==> src/rtl/uart_frame_decoder_if.sv <==
// Byte-wide AXI-Stream link used on both sides of the UART frame decoder.
// tlast/tuser are only meaningful on the decoder output.
interface uart_frame_decoder_if;
    logic [7:0] tdata;
    logic       tkeep;
    logic       tvalid;
    logic       tready;
    logic       tlast;
    logic       tuser;

    modport master (output tdata, tkeep, tvalid, tlast, tuser, input tready);
    modport slave  (input tdata, tkeep, tvalid, tlast, tuser, output tready);
endinterface

==> src/rtl/uart_frame_decoder.sv <==
// Frame decoder for the UART rx byte stream: SOF, LEN, payload, CSUM.
// Emits each payload as one AXIS packet and counts good and bad frames.
module uart_frame_decoder #(
    parameter logic [7:0]  SOF_BYTE       = 8'h7E,
    parameter int unsigned TIMEOUT_CYCLES = 10000,
    parameter int unsigned CNT_WIDTH      = 16
) (
    input  logic                 aclk,
    input  logic                 areset_n,
    uart_frame_decoder_if.slave  s_axis,
    uart_frame_decoder_if.master m_axis,
    output logic [CNT_WIDTH-1:0] frame_ok_cnt,
    output logic [CNT_WIDTH-1:0] frame_err_cnt
);
    localparam int unsigned TW = $clog2(TIMEOUT_CYCLES + 1);
    localparam logic [TW-1:0] TimeoutVal = TW'(TIMEOUT_CYCLES);

    typedef enum logic [1:0] {StHunt, StLen, StPay, StCsum} state_e;

    state_e                state_q, state_d;
    logic [7:0]            len_q, len_d, cnt_q, cnt_d, sum_q, sum_d, pend_q, pend_d;
    logic                  bad_q, bad_d, pend_valid_q, pend_valid_d;
    logic [TW-1:0]         timer_q, timer_d;
    logic [7:0]            m_tdata_q, m_tdata_d;
    logic                  m_tvalid_q, m_tvalid_d, m_tlast_q, m_tlast_d, m_tuser_q, m_tuser_d;
    logic [CNT_WIDTH-1:0]  ok_q, ok_d, err_q, err_d;
    logic                  out_free, accept, timeout, bad_final;

    assign out_free = !m_tvalid_q || m_axis.tready;
    assign accept   = s_axis.tvalid && out_free;
    // An accepted byte always wins over a coincident timeout.
    assign timeout  = (state_q != StHunt) && (timer_q == TimeoutVal) && !accept && out_free;
    assign bad_final = bad_q || ((sum_q + s_axis.tdata) != 8'd0) || !s_axis.tkeep;

    assign s_axis.tready = out_free;
    assign m_axis.tdata  = m_tdata_q;
    assign m_axis.tvalid = m_tvalid_q;
    assign m_axis.tlast  = m_tlast_q;
    assign m_axis.tuser  = m_tuser_q;
    assign m_axis.tkeep  = 1'b1;
    assign frame_ok_cnt  = ok_q;
    assign frame_err_cnt = err_q;

    always_comb begin
        state_d      = state_q;
        len_d        = len_q;
        cnt_d        = cnt_q;
        sum_d        = sum_q;
        bad_d        = bad_q;
        pend_d       = pend_q;
        pend_valid_d = pend_valid_q;
        m_tdata_d    = m_tdata_q;
        m_tvalid_d   = m_tvalid_q && !m_axis.tready;
        m_tlast_d    = m_tlast_q;
        m_tuser_d    = m_tuser_q;
        ok_d         = ok_q;
        err_d        = err_q;

        if (state_q == StHunt || accept) begin
            timer_d = '0;
        end else if (timer_q != TimeoutVal) begin
            timer_d = timer_q + 1'b1;
        end else begin
            timer_d = timer_q;
        end

        unique case (state_q)
            StHunt: begin
                if (accept && s_axis.tkeep && s_axis.tdata == SOF_BYTE) state_d = StLen;
            end
            StLen: begin
                if (accept) begin
                    len_d        = s_axis.tdata;
                    cnt_d        = 8'd0;
                    sum_d        = s_axis.tdata;
                    bad_d        = !s_axis.tkeep;
                    pend_valid_d = 1'b0;
                    state_d      = (s_axis.tdata == 8'd0) ? StCsum : StPay;
                end
            end
            StPay: begin
                if (accept) begin
                    sum_d = sum_q + s_axis.tdata;
                    bad_d = bad_q || !s_axis.tkeep;
                    if (pend_valid_q) begin
                        m_tdata_d  = pend_q;
                        m_tvalid_d = 1'b1;
                        m_tlast_d  = 1'b0;
                        m_tuser_d  = 1'b0;
                    end
                    pend_d       = s_axis.tdata;
                    pend_valid_d = 1'b1;
                    cnt_d        = cnt_q + 8'd1;
                    if (cnt_q == len_q - 8'd1) state_d = StCsum;
                end
            end
            StCsum: begin
                if (accept) begin
                    if (len_q != 8'd0) begin
                        m_tdata_d  = pend_q;
                        m_tvalid_d = 1'b1;
                        m_tlast_d  = 1'b1;
                        m_tuser_d  = bad_final;
                    end
                    pend_valid_d = 1'b0;
                    if (bad_final) begin
                        if (err_q != '1) err_d = err_q + 1'b1;
                    end else if (ok_q != '1) begin
                        ok_d = ok_q + 1'b1;
                    end
                    state_d = StHunt;
                end
            end
            default: state_d = StHunt;
        endcase

        // Abort a stalled frame: flush the held byte as a bad last beat.
        if (timeout) begin
            if (pend_valid_q) begin
                m_tdata_d  = pend_q;
                m_tvalid_d = 1'b1;
                m_tlast_d  = 1'b1;
                m_tuser_d  = 1'b1;
            end
            pend_valid_d = 1'b0;
            if (err_q != '1) err_d = err_q + 1'b1;
            state_d = StHunt;
        end
    end

    always_ff @(posedge aclk or negedge areset_n) begin
        if (!areset_n) begin
            state_q      <= StHunt;
            len_q        <= 8'd0;
            cnt_q        <= 8'd0;
            sum_q        <= 8'd0;
            bad_q        <= 1'b0;
            pend_q       <= 8'd0;
            pend_valid_q <= 1'b0;
            timer_q      <= '0;
            m_tdata_q    <= 8'd0;
            m_tvalid_q   <= 1'b0;
            m_tlast_q    <= 1'b0;
            m_tuser_q    <= 1'b0;
            ok_q         <= '0;
            err_q        <= '0;
        end else begin
            state_q      <= state_d;
            len_q        <= len_d;
            cnt_q        <= cnt_d;
            sum_q        <= sum_d;
            bad_q        <= bad_d;
            pend_q       <= pend_d;
            pend_valid_q <= pend_valid_d;
            timer_q      <= timer_d;
            m_tdata_q    <= m_tdata_d;
            m_tvalid_q   <= m_tvalid_d;
            m_tlast_q    <= m_tlast_d;
            m_tuser_q    <= m_tuser_d;
            ok_q         <= ok_d;
            err_q        <= err_d;
        end
    end
endmodule

==> src/flat_wrapper.sv <==
// flat-port wrapper written by rule: the top's interface ports become plain ports
module uart_frame_decoder_flat 
#(
    parameter logic [7:0]  SOF_BYTE       = 8'h7E,
    parameter int unsigned TIMEOUT_CYCLES = 10000,
    parameter int unsigned CNT_WIDTH      = 16
)
  (aclk, areset_n, frame_ok_cnt, frame_err_cnt, s_axis_tdata, s_axis_tkeep, s_axis_tvalid, s_axis_tlast, s_axis_tuser, s_axis_tready, m_axis_tdata, m_axis_tkeep, m_axis_tvalid, m_axis_tlast, m_axis_tuser, m_axis_tready);
  uart_frame_decoder_if s_axis_i ();
  uart_frame_decoder_if m_axis_i ();
  input  logic aclk;
  input  logic areset_n;
  output logic [CNT_WIDTH-1:0] frame_ok_cnt;
  output logic [CNT_WIDTH-1:0] frame_err_cnt;
  input wire logic [$bits(s_axis_i.tdata)-1:0] s_axis_tdata;
  input wire logic [$bits(s_axis_i.tkeep)-1:0] s_axis_tkeep;
  input wire logic [$bits(s_axis_i.tvalid)-1:0] s_axis_tvalid;
  input wire logic [$bits(s_axis_i.tlast)-1:0] s_axis_tlast;
  input wire logic [$bits(s_axis_i.tuser)-1:0] s_axis_tuser;
  output wire logic [$bits(s_axis_i.tready)-1:0] s_axis_tready;
  output wire logic [$bits(m_axis_i.tdata)-1:0] m_axis_tdata;
  output wire logic [$bits(m_axis_i.tkeep)-1:0] m_axis_tkeep;
  output wire logic [$bits(m_axis_i.tvalid)-1:0] m_axis_tvalid;
  output wire logic [$bits(m_axis_i.tlast)-1:0] m_axis_tlast;
  output wire logic [$bits(m_axis_i.tuser)-1:0] m_axis_tuser;
  input wire logic [$bits(m_axis_i.tready)-1:0] m_axis_tready;
  assign s_axis_i.tdata = s_axis_tdata;
  assign s_axis_i.tkeep = s_axis_tkeep;
  assign s_axis_i.tvalid = s_axis_tvalid;
  assign s_axis_i.tlast = s_axis_tlast;
  assign s_axis_i.tuser = s_axis_tuser;
  assign s_axis_tready = s_axis_i.tready;
  assign m_axis_tdata = m_axis_i.tdata;
  assign m_axis_tkeep = m_axis_i.tkeep;
  assign m_axis_tvalid = m_axis_i.tvalid;
  assign m_axis_tlast = m_axis_i.tlast;
  assign m_axis_tuser = m_axis_i.tuser;
  assign m_axis_i.tready = m_axis_tready;
  uart_frame_decoder #(.SOF_BYTE(SOF_BYTE), .TIMEOUT_CYCLES(TIMEOUT_CYCLES), .CNT_WIDTH(CNT_WIDTH)) u_core (.aclk(aclk), .areset_n(areset_n), .s_axis(s_axis_i), .m_axis(m_axis_i), .frame_ok_cnt(frame_ok_cnt), .frame_err_cnt(frame_err_cnt));
endmodule
==> config.mk <==
export PLATFORM = asap7
export DESIGN_NAME = uart_frame_decoder_flat
export DESIGN_NICKNAME = d
export VERILOG_FILES = /design/src/rtl/uart_frame_decoder_if.sv /design/src/rtl/uart_frame_decoder.sv /design/src/flat_wrapper.sv
export SDC_FILE = /design/constraint.sdc
export NUM_CORES = 1
export LEC_CHECK = 0
export ABC_AREA = 1
export BUFFER_PORTS_ARGS = -buffer_cell BUFx2_ASAP7_75t_R
export CORE_MARGIN = 1
export CORE_UTILIZATION = 61
export CORNER = WC
export CTS_CLUSTER_DIAMETER = 5
export DETAILED_ROUTE_END_ITERATION = 6
export MAX_ROUTING_LAYER = M5
export PLACE_DENSITY = 0.83
export RECOVER_POWER = 50
export SYNTH_ARGS = -nofsm -noshare
export SYNTH_HDL_FRONTEND = slang
export SYNTH_SLANG_ARGS = --single-unit
==> constraint.sdc <==
# times in ps, capacitances in fF
create_clock -name aclk -period 814 [get_ports aclk]
set_clock_uncertainty 10 [all_clocks]
set_input_delay 162.8 -clock aclk [delete_from_list [all_inputs] [get_ports aclk]]
set_output_delay 162.8 -clock aclk [all_outputs]
set_load 2 [all_outputs]
==> out/metrics.csv, run 1 <==
stage,metric,value,unit
status,outcome,"finished, violations left",
status,violations,slew limit,
floorplanning,dieArea,214.9,um^2
power_and_ir_drop,p_leak,1103,nW
worst_setup_path,worst_setup_path_end_kind,flop,
timing,setup_viol,0,
timing,period_needed,725.0,ps
worst_setup_path,cp_slowest_cell,DFFASRHQNx1,
hold_path,min_path_type,input port to flop,
power_and_ir_drop,finalPower,0.4354,mW
route,wl_per_cell,1.772,um
global_route,grt_util_all_layers,13.51,%
yosys,seq_area_frac_synth,36.07,%
worst_setup_path,cp_max_fo,15,
worst_setup_path,crit_family,simple AND/OR/NAND/NOR gates,
power_and_ir_drop,power_density,3979,mW/mm^2
timing,finalSetupTns,0,ps
clock_network,cts_max_level,3,
clock_network,clk_pin_slew,41,ps
clock_network,cts_tree,built,
clock_network,hold_buffers,0,
route,vias,6731,
floorplanning,rows,46,
worst_setup_path,cp_cell_sequence,INVx1 -> NAND2x1 -> INVx1 -> FAx1 -> AND3x1 -> OAI21x1 -> AOI21x1 -> OAI21x1 -> NOR2x1 -> NAND2x2 -> NOR3x2 -> BUFx2 -> NAND3x1 -> NAND2x2,
floorplanning,core,156.3,um^2
global_route,grt_busiest_layer,M2,
worst_setup_path,crit_buf_inv,3,
floorplanning,ioPinCount,60,
yosys,synthDistinctLibCells,34,
global_route,grt_pass1_wl,2.929,mm
timing,final.period_utilization,89.06,%
worst_setup_path,crit_arrival,781,ps
yosys,synth_area,97.74,um^2
power_and_ir_drop,intPower,0.2475,mW
worst_setup_path,cp-start-kind,flop,
global_route,gr-usage-m4,1.712,%
route,drt-vias-per-instance,6.778,
global_route,overflow,0,
clock_network,cts_root_buffer,BUFx4,
timing,slew_headroom,-45.65,%
clock_network,worstSkewPairLatency,97,ps
worst_setup_path,critical_path_class,flop to flop,
route,drtAntennaViolNets,0,
floorplanning,start_util,62.55,%
route,route.detailed.drc,0,
worst_setup_path,slowest_delay,118,ps
placement,gp_congestion,0.6333,
power_and_ir_drop,switching_share,42.92,%
placement,port_buffers,56,
timing,drv_slew,70,
finish,fin_util,70.02,%
power_and_ir_drop,ir_drop,1.501,mV
worst_setup_path,critPathRequiredTime,870,ps
clock_network,cts_max_path_buffers,2,
route,routed_wl,1.760,mm
timing,hold-worst-slack,65.37,ps
global_route,first_global_vias,6436,
clock_network,cts_setup_buffers,0,
route,drt_iter0_markers,112,
power_and_ir_drop,p_sw,0.1869,mW
yosys,syn_avg_cell_area,0.1308,um^2
route,firstDrtPassIters,4,
timing,hold_viol_final,0,
finish,fin_nets,912,
clock_network,clkSinkCount,93,
power_and_ir_drop,p_clk_share,14.7,%
placement,dp_hpwl,1.344,mm
floorplanning,die-height,14.66,um
global_route,use_m3,22.60,%
yosys,yosysWarnings,1,
timing,rsz0062_at_grt,false,
finish,syn_to_final_growth,11.95,%
placement,placed_cells,977,
finish,nFillCells,828,
finish,layoutNonFillerInstCount,993,
global_route,grt_max_degree,70,
finish,diodes,0,
yosys,synth_seq_cells,93,
yosys,syn-instance-count,747,
finish,drive_gt1_share,21.20,%
clock_network,post_cts_resized,0,
timing,worst_pin_slew,466.1,ps
global_route,gr-usage-m2,22.83,%
power_and_ir_drop,seqPwrFrac,33.5,%
floorplanning,die_w,14.66,um
job,max_cap_violations,0,
clock_network,cts_made_buffers,9,
power_and_ir_drop,combPwrFrac,51.8,%
timing,fmax,1379,MHz
worst_setup_path,r2r_setup_slack,89,ps
final timing paths:
path | from | endpoint | cells past startpoint
worst max-delay path | u_core.sum_q[0] | u_core.frame_ok_cnt[14] | 14
worst max register to register | u_core.sum_q[0] | u_core.frame_ok_cnt[14] | 14
min in group asynchronous | areset_n | u_core.frame_ok_cnt[10] | 1
max in group asynchronous | areset_n | u_core.sum_q[3] | 2
worst min-delay path | s_axis_tkeep | u_core.bad_q | 2
worst min register to register | u_core.m_axis.tdata[0] | u_core.m_axis.tdata[0] | 1
power groups by stage:
stage          logic (mW)  registers, mW  clock network [mW]
6_report            0.226          0.146              0.0640
3_5_place_dp        0.225          0.148                   0
3_3_place_gp        0.221          0.147                   0
4_1_cts             0.226          0.146              0.0650
5_1_grt             0.236          0.148              0.0679
2_1_floorplan       0.198          0.144                   0
cell type report:
cell class	instances	area (um^2)	share of cell area, %
Tap cell	92	2.683	2.452
Clock inverter	2	0.1750	0.1599
Clock buffer	14	1.618	1.479
Inverter	119	5.249	4.797
Sequential cell	93	35.25	32.22
Tie cell	94	4.112	3.757
Multi-Input combinational cell	508	55.01	50.27
Timing Repair Buffer	71	5.322	4.863
per-stage QoR:
step	instance area, um^2	setup slack (ps)
2_1_floorplan	101.8	73.23
3_3_place_gp	107.7	57.50
3_5_place_dp	107.7	41.74
4_1_cts	109.5	90.50
5_1_grt	109.4	63.52
6_report	109.4	89.03
sequential cells by signal (all words and copies together), names as in the netlist:
| register | flops |
|---|---|
| u_core.m_axis.tvalid | 1 |
| u_core.m_axis.tuser | 1 |
| u_core.bad_q | 1 |
| u_core.state_q | 2 |
| u_core.frame_err_cnt | 16 |
| u_core.sum_q | 8 |
| u_core.pend_q | 8 |
| u_core.pend_valid_q | 1 |
| u_core.m_axis.tdata | 8 |
| u_core.frame_ok_cnt | 16 |
| u_core.cnt_q | 8 |
| u_core.timer_q | 14 |
| u_core.m_axis.tlast | 1 |
| u_core.len_q | 8 |
routing by layer:
metal  vias to the layer above  wire length (um)
M4                          52               162
M1                        2584                 -
M3                         359               923
M7                           -                 0
M6                           0                 0
M5                           0                53
M2                        3736               620
cell usage after synthesis, drive strengths merged:
cell / number / area (um^2)
OR3: 5 / 0.4374
NOR2: 97 / 8.486
OR5: 1 / 0.1166
FA: 1 / 0.2041
AND2: 16 / 1.400
AOI21: 29 / 3.383
AO21: 42 / 3.674
DFFASRHQN: 93 / 35.25
XOR2: 36 / 5.774
OR4: 2 / 0.2041
XNOR2: 5 / 0.8019
OAI21: 50 / 5.832
AO22: 1 / 0.1312
AOI211: 1 / 0.1750
TIEHI: 1 / 0.04374
NOR3: 3 / 0.6124
BUF: 26 / 2.172
INV: 119 / 5.263
OA211: 1 / 0.1166
OAI22: 2 / 0.2916
AO32: 3 / 0.3499
OR2: 2 / 0.1750
AND3: 38 / 3.324
AND4: 11 / 1.123
NAND3: 32 / 5.132
NAND2: 104 / 10.38
OA21: 18 / 1.837
AOI22: 4 / 0.5832
AND5: 4 / 0.4666
cells by family after synthesis:
group | synth area share [%]
AO/OA/AOI/OAI | 16.75
XOR/XNOR | 6.727
adder cells (fa/ha/maj) | 0.2088
buffers and inverters | 7.607
flip-flops | 36.07
other | 0.04475
AND/OR/NAND/NOR | 32.59
placed cells by master, fill, tap and decap left out, types with 3 or more instances in the layout:
cell,instances
INVx1,116
NOR2x1,97
TIEHIx1,94
DFFASRHQNx1,93
NAND2x1,82
BUFx2,71
OAI21x1,50
AO21x1,42
AND3x1,38
XOR2x2,36
NAND3x1,32
AOI21x1,29
NAND2x2,22
OA21x2,18
AND2x2,16
AND4x1,11
BUFx4,9
XNOR2x2,5
OR3x1,5
AND5x1,4
AOI22x1,4
INVx2,3
AO32x1,3
Note: power is estimated with default switching activity, not from simulation.
==> run 2: changes to the inputs <==
==> constraint.sdc (replaced) <==
# times in ps, capacitances in fF
create_clock -name aclk -period 814 [get_ports aclk]
set_clock_uncertainty 10 [all_clocks]
set_input_delay 40.7 -clock aclk [delete_from_list [all_inputs] [get_ports aclk]]
set_output_delay 40.7 -clock aclk [all_outputs]
set_load 2 [all_outputs]
==> out/metrics.csv, run 2 (synthesis gave the netlist of run 1 again) <==
stage,metric,value,unit,change
worst_setup_path,critical_path_class,flop to flop,,
power_and_ir_drop,ir_drop,1.584,mV,+5.5%
global_route,grt_max_degree,50,,-29%
timing,period_needed,715.9,ps,-9.055 ps
worst_setup_path,cp-start-kind,flop,,
timing,setup_viol,0,,unchanged
clock_network,clk_pin_slew,41,ps,about the same
global_route,grt_util_all_layers,13.81,%,+0.30 points
finish,drive_gt1_share,22.74,%,+1.5 points
worst_setup_path,crit_cells,14,,unchanged
worst_setup_path,cp_slowest_cell,DFFASRHQNx1,,
timing,slew_headroom,-9.556,%,+36 points
route,wl_per_cell,1.774,um,+0.12%
clock_network,cts_setup_buffers,0,,unchanged
floorplanning,ioPinCount,60,,unchanged
finish,nFillCells,800,,-3.4%
worst_setup_path,crit_buf_inv,3,,unchanged
timing,finalSetupTns,0,ps,unchanged
global_route,grt_pass1_wl,2.980,mm,+1.7%
worst_setup_path,crit_arrival,775,ps,-6 ps
finish,fin_nets,930,,+2.0%
clock_network,cts_tree,built,,
job,max_cap_violations,0,,unchanged
finish,mostFrequentLayoutCell,INVx1,,
finish,syn_to_final_growth,13.28,%,
route,drt_iter0_markers,101,,-9.8%
power_and_ir_drop,finalPower,0.4395,mW,+0.92%
worst_setup_path,reg2reg_depth,14,,unchanged
worst_setup_path,r2r_start,u_core.sum_q[0],,
clock_network,worstSkewPairLatency,98,ps,about the same
floorplanning,start_util,62.55,%,unchanged
route,vias,6787,,+0.83%
route,route.detailed.drc,0,,unchanged
worst_setup_path,crit_family,simple AND/OR/NAND/NOR gates,,
worst_setup_path,reg2reg_to,u_core.frame_ok_cnt[6],,
route,firstDrtPassIters,6,,+2
timing,hold_viol_final,0,,unchanged
status,violations,slew limit,,
clock_network,clkSinkCount,93,,unchanged
floorplanning,rows,46,,unchanged
worst_setup_path,crit_end,u_core.frame_ok_cnt[6],,
global_route,first_global_vias,6554,,+1.8%
worst_setup_path,slowest_delay,115,ps,-3 ps
worst_setup_path,r2r_setup_slack,98,ps,+9 ps
route,routed_wl,1.794,mm,+1.9%
floorplanning,core,156.3,um^2,unchanged
timing,worst_pin_slew,350.6,ps,-115.5 ps
hold_path,min_path_type,input port to flop,,
timing,fmax,1397,MHz,+1.3%
finish,fin_area,110.7,um^2,+1.2%
finish,final_cell_mix,"INVx1, NOR2x1, TIEHIx1",,
worst_setup_path,worst_setup_path_end_kind,flop,,
global_route,overflow,0,,unchanged
status,outcome,"finished, violations left",,
clock_network,cts_made_buffers,9,,unchanged
clock_network,hold_buffers,20,,+20
worst_setup_path,critPathRequiredTime,873,ps,+3 ps
route,drt-vias-per-instance,6.713,,-0.96%
timing,final.period_utilization,87.95,%,-1.1 points
worst_setup_path,cp_cell_sequence,INVx1 -> NAND2x1 -> INVx1 -> FAx1 -> AND3x1 -> OAI21x1 -> AOI21x1 -> OAI21x1 -> NOR2x1 -> NAND2x2 -> NOR3x2 -> BUFx2 -> NAND3x1 -> NAND2x2,,
placement,placed_area,107.3,um^2,-0.35%
floorplanning,die_w,14.66,um,unchanged
power_and_ir_drop,power_density,3969,mW/mm^2,-0.26%
route,drtAntennaViolNets,0,,unchanged
timing,drv_slew,50,,-29%
worst_setup_path,crit_start,u_core.sum_q[0],,
worst_setup_path,cp_max_fo,15,,unchanged
floorplanning,die-height,14.66,um,unchanged
floorplanning,dieArea,214.9,um^2,unchanged
placement,dp_hpwl,1.342,mm,-0.10%
placement,port_buffers,56,,unchanged
placement,gp_congestion,0.6504,,+2.7%
clock_network,cts_root_buffer,BUFx4,,
clock_network,cts_max_level,3,,unchanged
clock_network,cts_max_path_buffers,2,,unchanged
hold_path,whs_path_depth,3,,+1
power_and_ir_drop,p_leak,1117,nW,+1.3%
timing,rsz0062_at_grt,false,,
finish,diodes,0,,unchanged
## run 2: routing by layer
metal | vias to the layer above | wire [um] | track usage (%)
M3 | 318 | 959 | 23.20
M2 | 3787 | 643 | 23.29
M5 | 0 | 53 | 2.812
M4 | 62 | 137 | 2.084
M7 | - | 0 | -
M6 | 0 | 0 | -
M1 | 2620 | - | -
## run 2: per-stage QoR
| step | hold WS (ps) | util [%] | cells | worst slack [ps] |
|---|---|---|---|---|
| floorplan | 2.452 | - | 840 | 136.6 |
| global placement | 51.83 | 68.69 | 974 | 118.3 |
| detailed placement | 51.75 | 68.69 | 974 | 102.8 |
| CTS | 1.252 | 70.89 | 1010 | 96.08 |
| global route | 0.9346 | 70.85 | 1011 | 74.21 |
| finish | 5.144 | 70.85 | 1011 | 98.09 |
## run 2: tightest hold or removal path, cell delays in order
cell and delay, ps:
BUFx2 23, BUFx2 40, AO21x1 37
## run 2: where the power goes
part	switching, mW	internal, mW	total [mW]
Sequential	0.0267	0.119	0.146
Clock	0.0372	0.0297	0.0669
Combinational	0.125	0.100	0.227
## run 2: worst min-delay path by stage
stage               startpoint                to  slack, ps
6_report       s_axis_tdata[0]   u_core.len_q[0]          5
3_3_place_gp      s_axis_tkeep      u_core.bad_q         52
5_1_grt        s_axis_tdata[0]   u_core.len_q[0]        0.9
3_5_place_dp      s_axis_tkeep      u_core.bad_q         52
4_1_cts        s_axis_tdata[2]  u_core.pend_q[2]          1
2_1_floorplan         areset_n      u_core.bad_q          2
## run 2: area by class of cell
class	count	area, um^2	area share, %
multi-input combinational	508	55.01	49.68
sequential	93	35.25	31.84
timing repair buffer	89	6.532	5.899
inverter	119	5.249	4.741
tie	94	4.112	3.713
tap	92	2.683	2.423
clock buffer	13	1.575	1.422
clock inverter	3	0.3062	0.2765
==> run 3: changes to the inputs <==
- BUFFER_PORTS_ARGS: -buffer_cell BUFx2_ASAP7_75t_R -> -buffer_cell BUFx4_ASAP7_75t_R
==> out/metrics.csv, run 3 (synthesis gave the netlist of run 1 again) <==
stage,metric,value,unit,change
worst_setup_path,worst_setup_path_end_kind,flop,,
clock_network,hold_buffers,18,,-10%
timing,hold-worst-slack,9.788,ps,+4.644 ps
clock_network,cts_setup_buffers,0,,unchanged
timing,slew_headroom,-21.68,%,-12 points
clock_network,cts_max_level,3,,unchanged
route,firstDrtPassIters,4,,-2
route,route.detailed.drc,0,,unchanged
status,violations,slew limit,,
clock_network,worstSkewPairLatency,100,ps,+2 ps
placement,placed_area,108.9,um^2,+1.5%
global_route,grt_pass1_wl,2.995,mm,+0.50%
timing,worst_pin_slew,389.4,ps,+38.79 ps
worst_setup_path,critical_path_class,flop to flop,,
finish,drive_gt1_share,22.83,%,+0.084 points
power_and_ir_drop,ir_drop,1.438,mV,-9.2%
placement,port_buffers,56,,unchanged
finish,multi_input_area,55.01,um^2,unchanged
floorplanning,start_util,62.55,%,unchanged
power_and_ir_drop,p_leak,1192,nW,+6.8%
finish,seq_area,35.25,um^2,unchanged
timing,fmax,1386,MHz,-0.75%
global_route,overflow,0,,unchanged
finish,nFillCells,813,,+1.6%
route,vias,6887,,+1.5%
worst_setup_path,critPathRequiredTime,873,ps,about the same
worst_setup_path,crit_buf_inv,3,,unchanged
route,wl_per_cell,1.797,um,+1.3%
timing,fin_ws,92.64,ps,-5.446 ps
clock_network,clkSinkCount,93,,unchanged
worst_setup_path,cp_slowest_cell,DFFASRHQNx1,,
floorplanning,dieArea,214.9,um^2,unchanged
timing,setup_viol,0,,unchanged
power_and_ir_drop,finalPower,0.4418,mW,+0.53%
timing,rsz0062_at_grt,false,,
status,outcome,"finished, violations left",,
job,max_cap_violations,0,,unchanged
worst_setup_path,cp_max_fo,15,,unchanged
route,routed_wl,1.819,mm,+1.4%
timing,hold_viol_final,0,,unchanged
finish,layoutNonFillerInstCount,1012,,+0.099%
hold_path,min_path_type,input port to flop,,
worst_setup_path,crit_family,simple AND/OR/NAND/NOR gates,,
floorplanning,die_w,14.66,um,unchanged
clock_network,cts_tree,built,,
floorplanning,rows,46,,unchanged
worst_setup_path,slowest_delay,117,ps,+2 ps
finish,fin_area,112.3,um^2,+1.4%
clock_network,cts_max_path_buffers,2,,unchanged
route,drtAntennaViolNets,0,,unchanged
global_route,first_global_vias,6435,,-1.8%
finish,fin_nets,931,,+0.11%
global_route,grt_util_all_layers,13.97,%,+0.16 points
placement,placed_cells,974,,unchanged
floorplanning,die-height,14.66,um,unchanged
finish,diodes,0,,unchanged
power_and_ir_drop,power_density,3936,mW/mm^2,-0.84%
clock_network,clk_pin_slew,44,ps,+3 ps
timing,period_needed,721.4,ps,+5.446 ps
clock_network,post_cts_resized,0,,
finish,mostFrequentLayoutCell,INVx1,,
worst_setup_path,crit_arrival,781,ps,+6 ps
global_route,grt_max_degree,54,,+8.0%
timing,finalSetupTns,0,ps,unchanged
placement,gp_congestion,0.6306,,-3.0%
route,drt-vias-per-instance,6.805,,+1.4%
finish,final_cell_mix,"INVx1, NOR2x1, TIEHIx1",,
finish,fin_util,71.83,%,+0.98 points
floorplanning,ioPinCount,60,,unchanged
finish,syn_to_final_growth,14.84,%,
placement,dp_slack,103.4,ps,+0.5920 ps
timing,drv_slew,54,,+8.0%
floorplanning,core,156.3,um^2,unchanged
timing,final.period_utilization,88.62,%,+0.67 points
route,drt_iter0_markers,188,,+86%
clock_network,cts_root_buffer,BUFx4,,
clock_network,cts_made_buffers,9,,unchanged
worst_setup_path,cp-start-kind,flop,,
worst_setup_path,cp_cell_sequence,INVx1 -> NAND2x1 -> INVx1 -> FAx1 -> AND3x1 -> OAI21x1 -> AOI21x1 -> OAI21x1 -> NOR2x1 -> NAND2x2 -> NOR3x2 -> BUFx2 -> NAND3x1 -> NAND2x2,,
placement,dp_hpwl,1.344,mm,+0.10%
[run 3: cell count changes in the layout (fill, tap and decap cells not counted)]
cell,previous run,this run
BUFx3,1,2
BUFx8,1,0
BUFx4,10,64
INVx6,1,0
BUFx2,88,34
INVx3,0,1
INVx4,1,2
[run 3: metal layers]
layer  wire length (um)  up-vias  global-route usage [%]
M7                    0        -                       -
M6                    0        0                       -
M5                   41        0                   2.444
M4                  170       52                   2.606
M3                  986      419                   23.54
M2                  620     3794                   23.38
M1                    -     2622                       -
[run 3: final cells by class]
type | instances | share of cell area [%]
tie cells | 94 | 3.663
inverters | 119 | 4.676
clock inverters | 4 | 0.3117
clock buffers | 12 | 1.247
flip-flops and latches | 93 | 31.41
multi-input cells | 508 | 49.01
repair buffers | 90 | 7.300
well taps | 92 | 2.390
[run 3: final timing paths]
path / from / endpoint / slack, ps / cells after the start
worst min-delay path: s_axis_tdata[1] / u_core.pend_q[1] / 10 / 3
worst min register to register: u_core.m_axis.tdata[6] / u_core.m_axis.tdata[6] / 72 / 1
max in group asynchronous: areset_n / u_core.m_axis.tdata[7] / 513 / 4
min in group asynchronous: areset_n / u_core.timer_q[6] / 48 / 3
worst max-delay path: u_core.sum_q[0] / u_core.frame_ok_cnt[11] / 93 / 14
worst max register to register: u_core.sum_q[0] / u_core.frame_ok_cnt[11] / 93 / 14
[run 3: worst reg2reg max path, delay by kind of cell (launching register included)]
kind                       cells  stage delay (ps)
DFF                            1              117
adders and majority gates      1               86
AOI/OAI and AO/OA              3               67
and+or+nand+nor                7              243
buffers and inverters          3              167
[run 3: power by group]
part,switching [mW],internal [mW]
Combinational,0.125,0.105
Clock,0.0376,0.0266
Sequential,0.0265,0.119
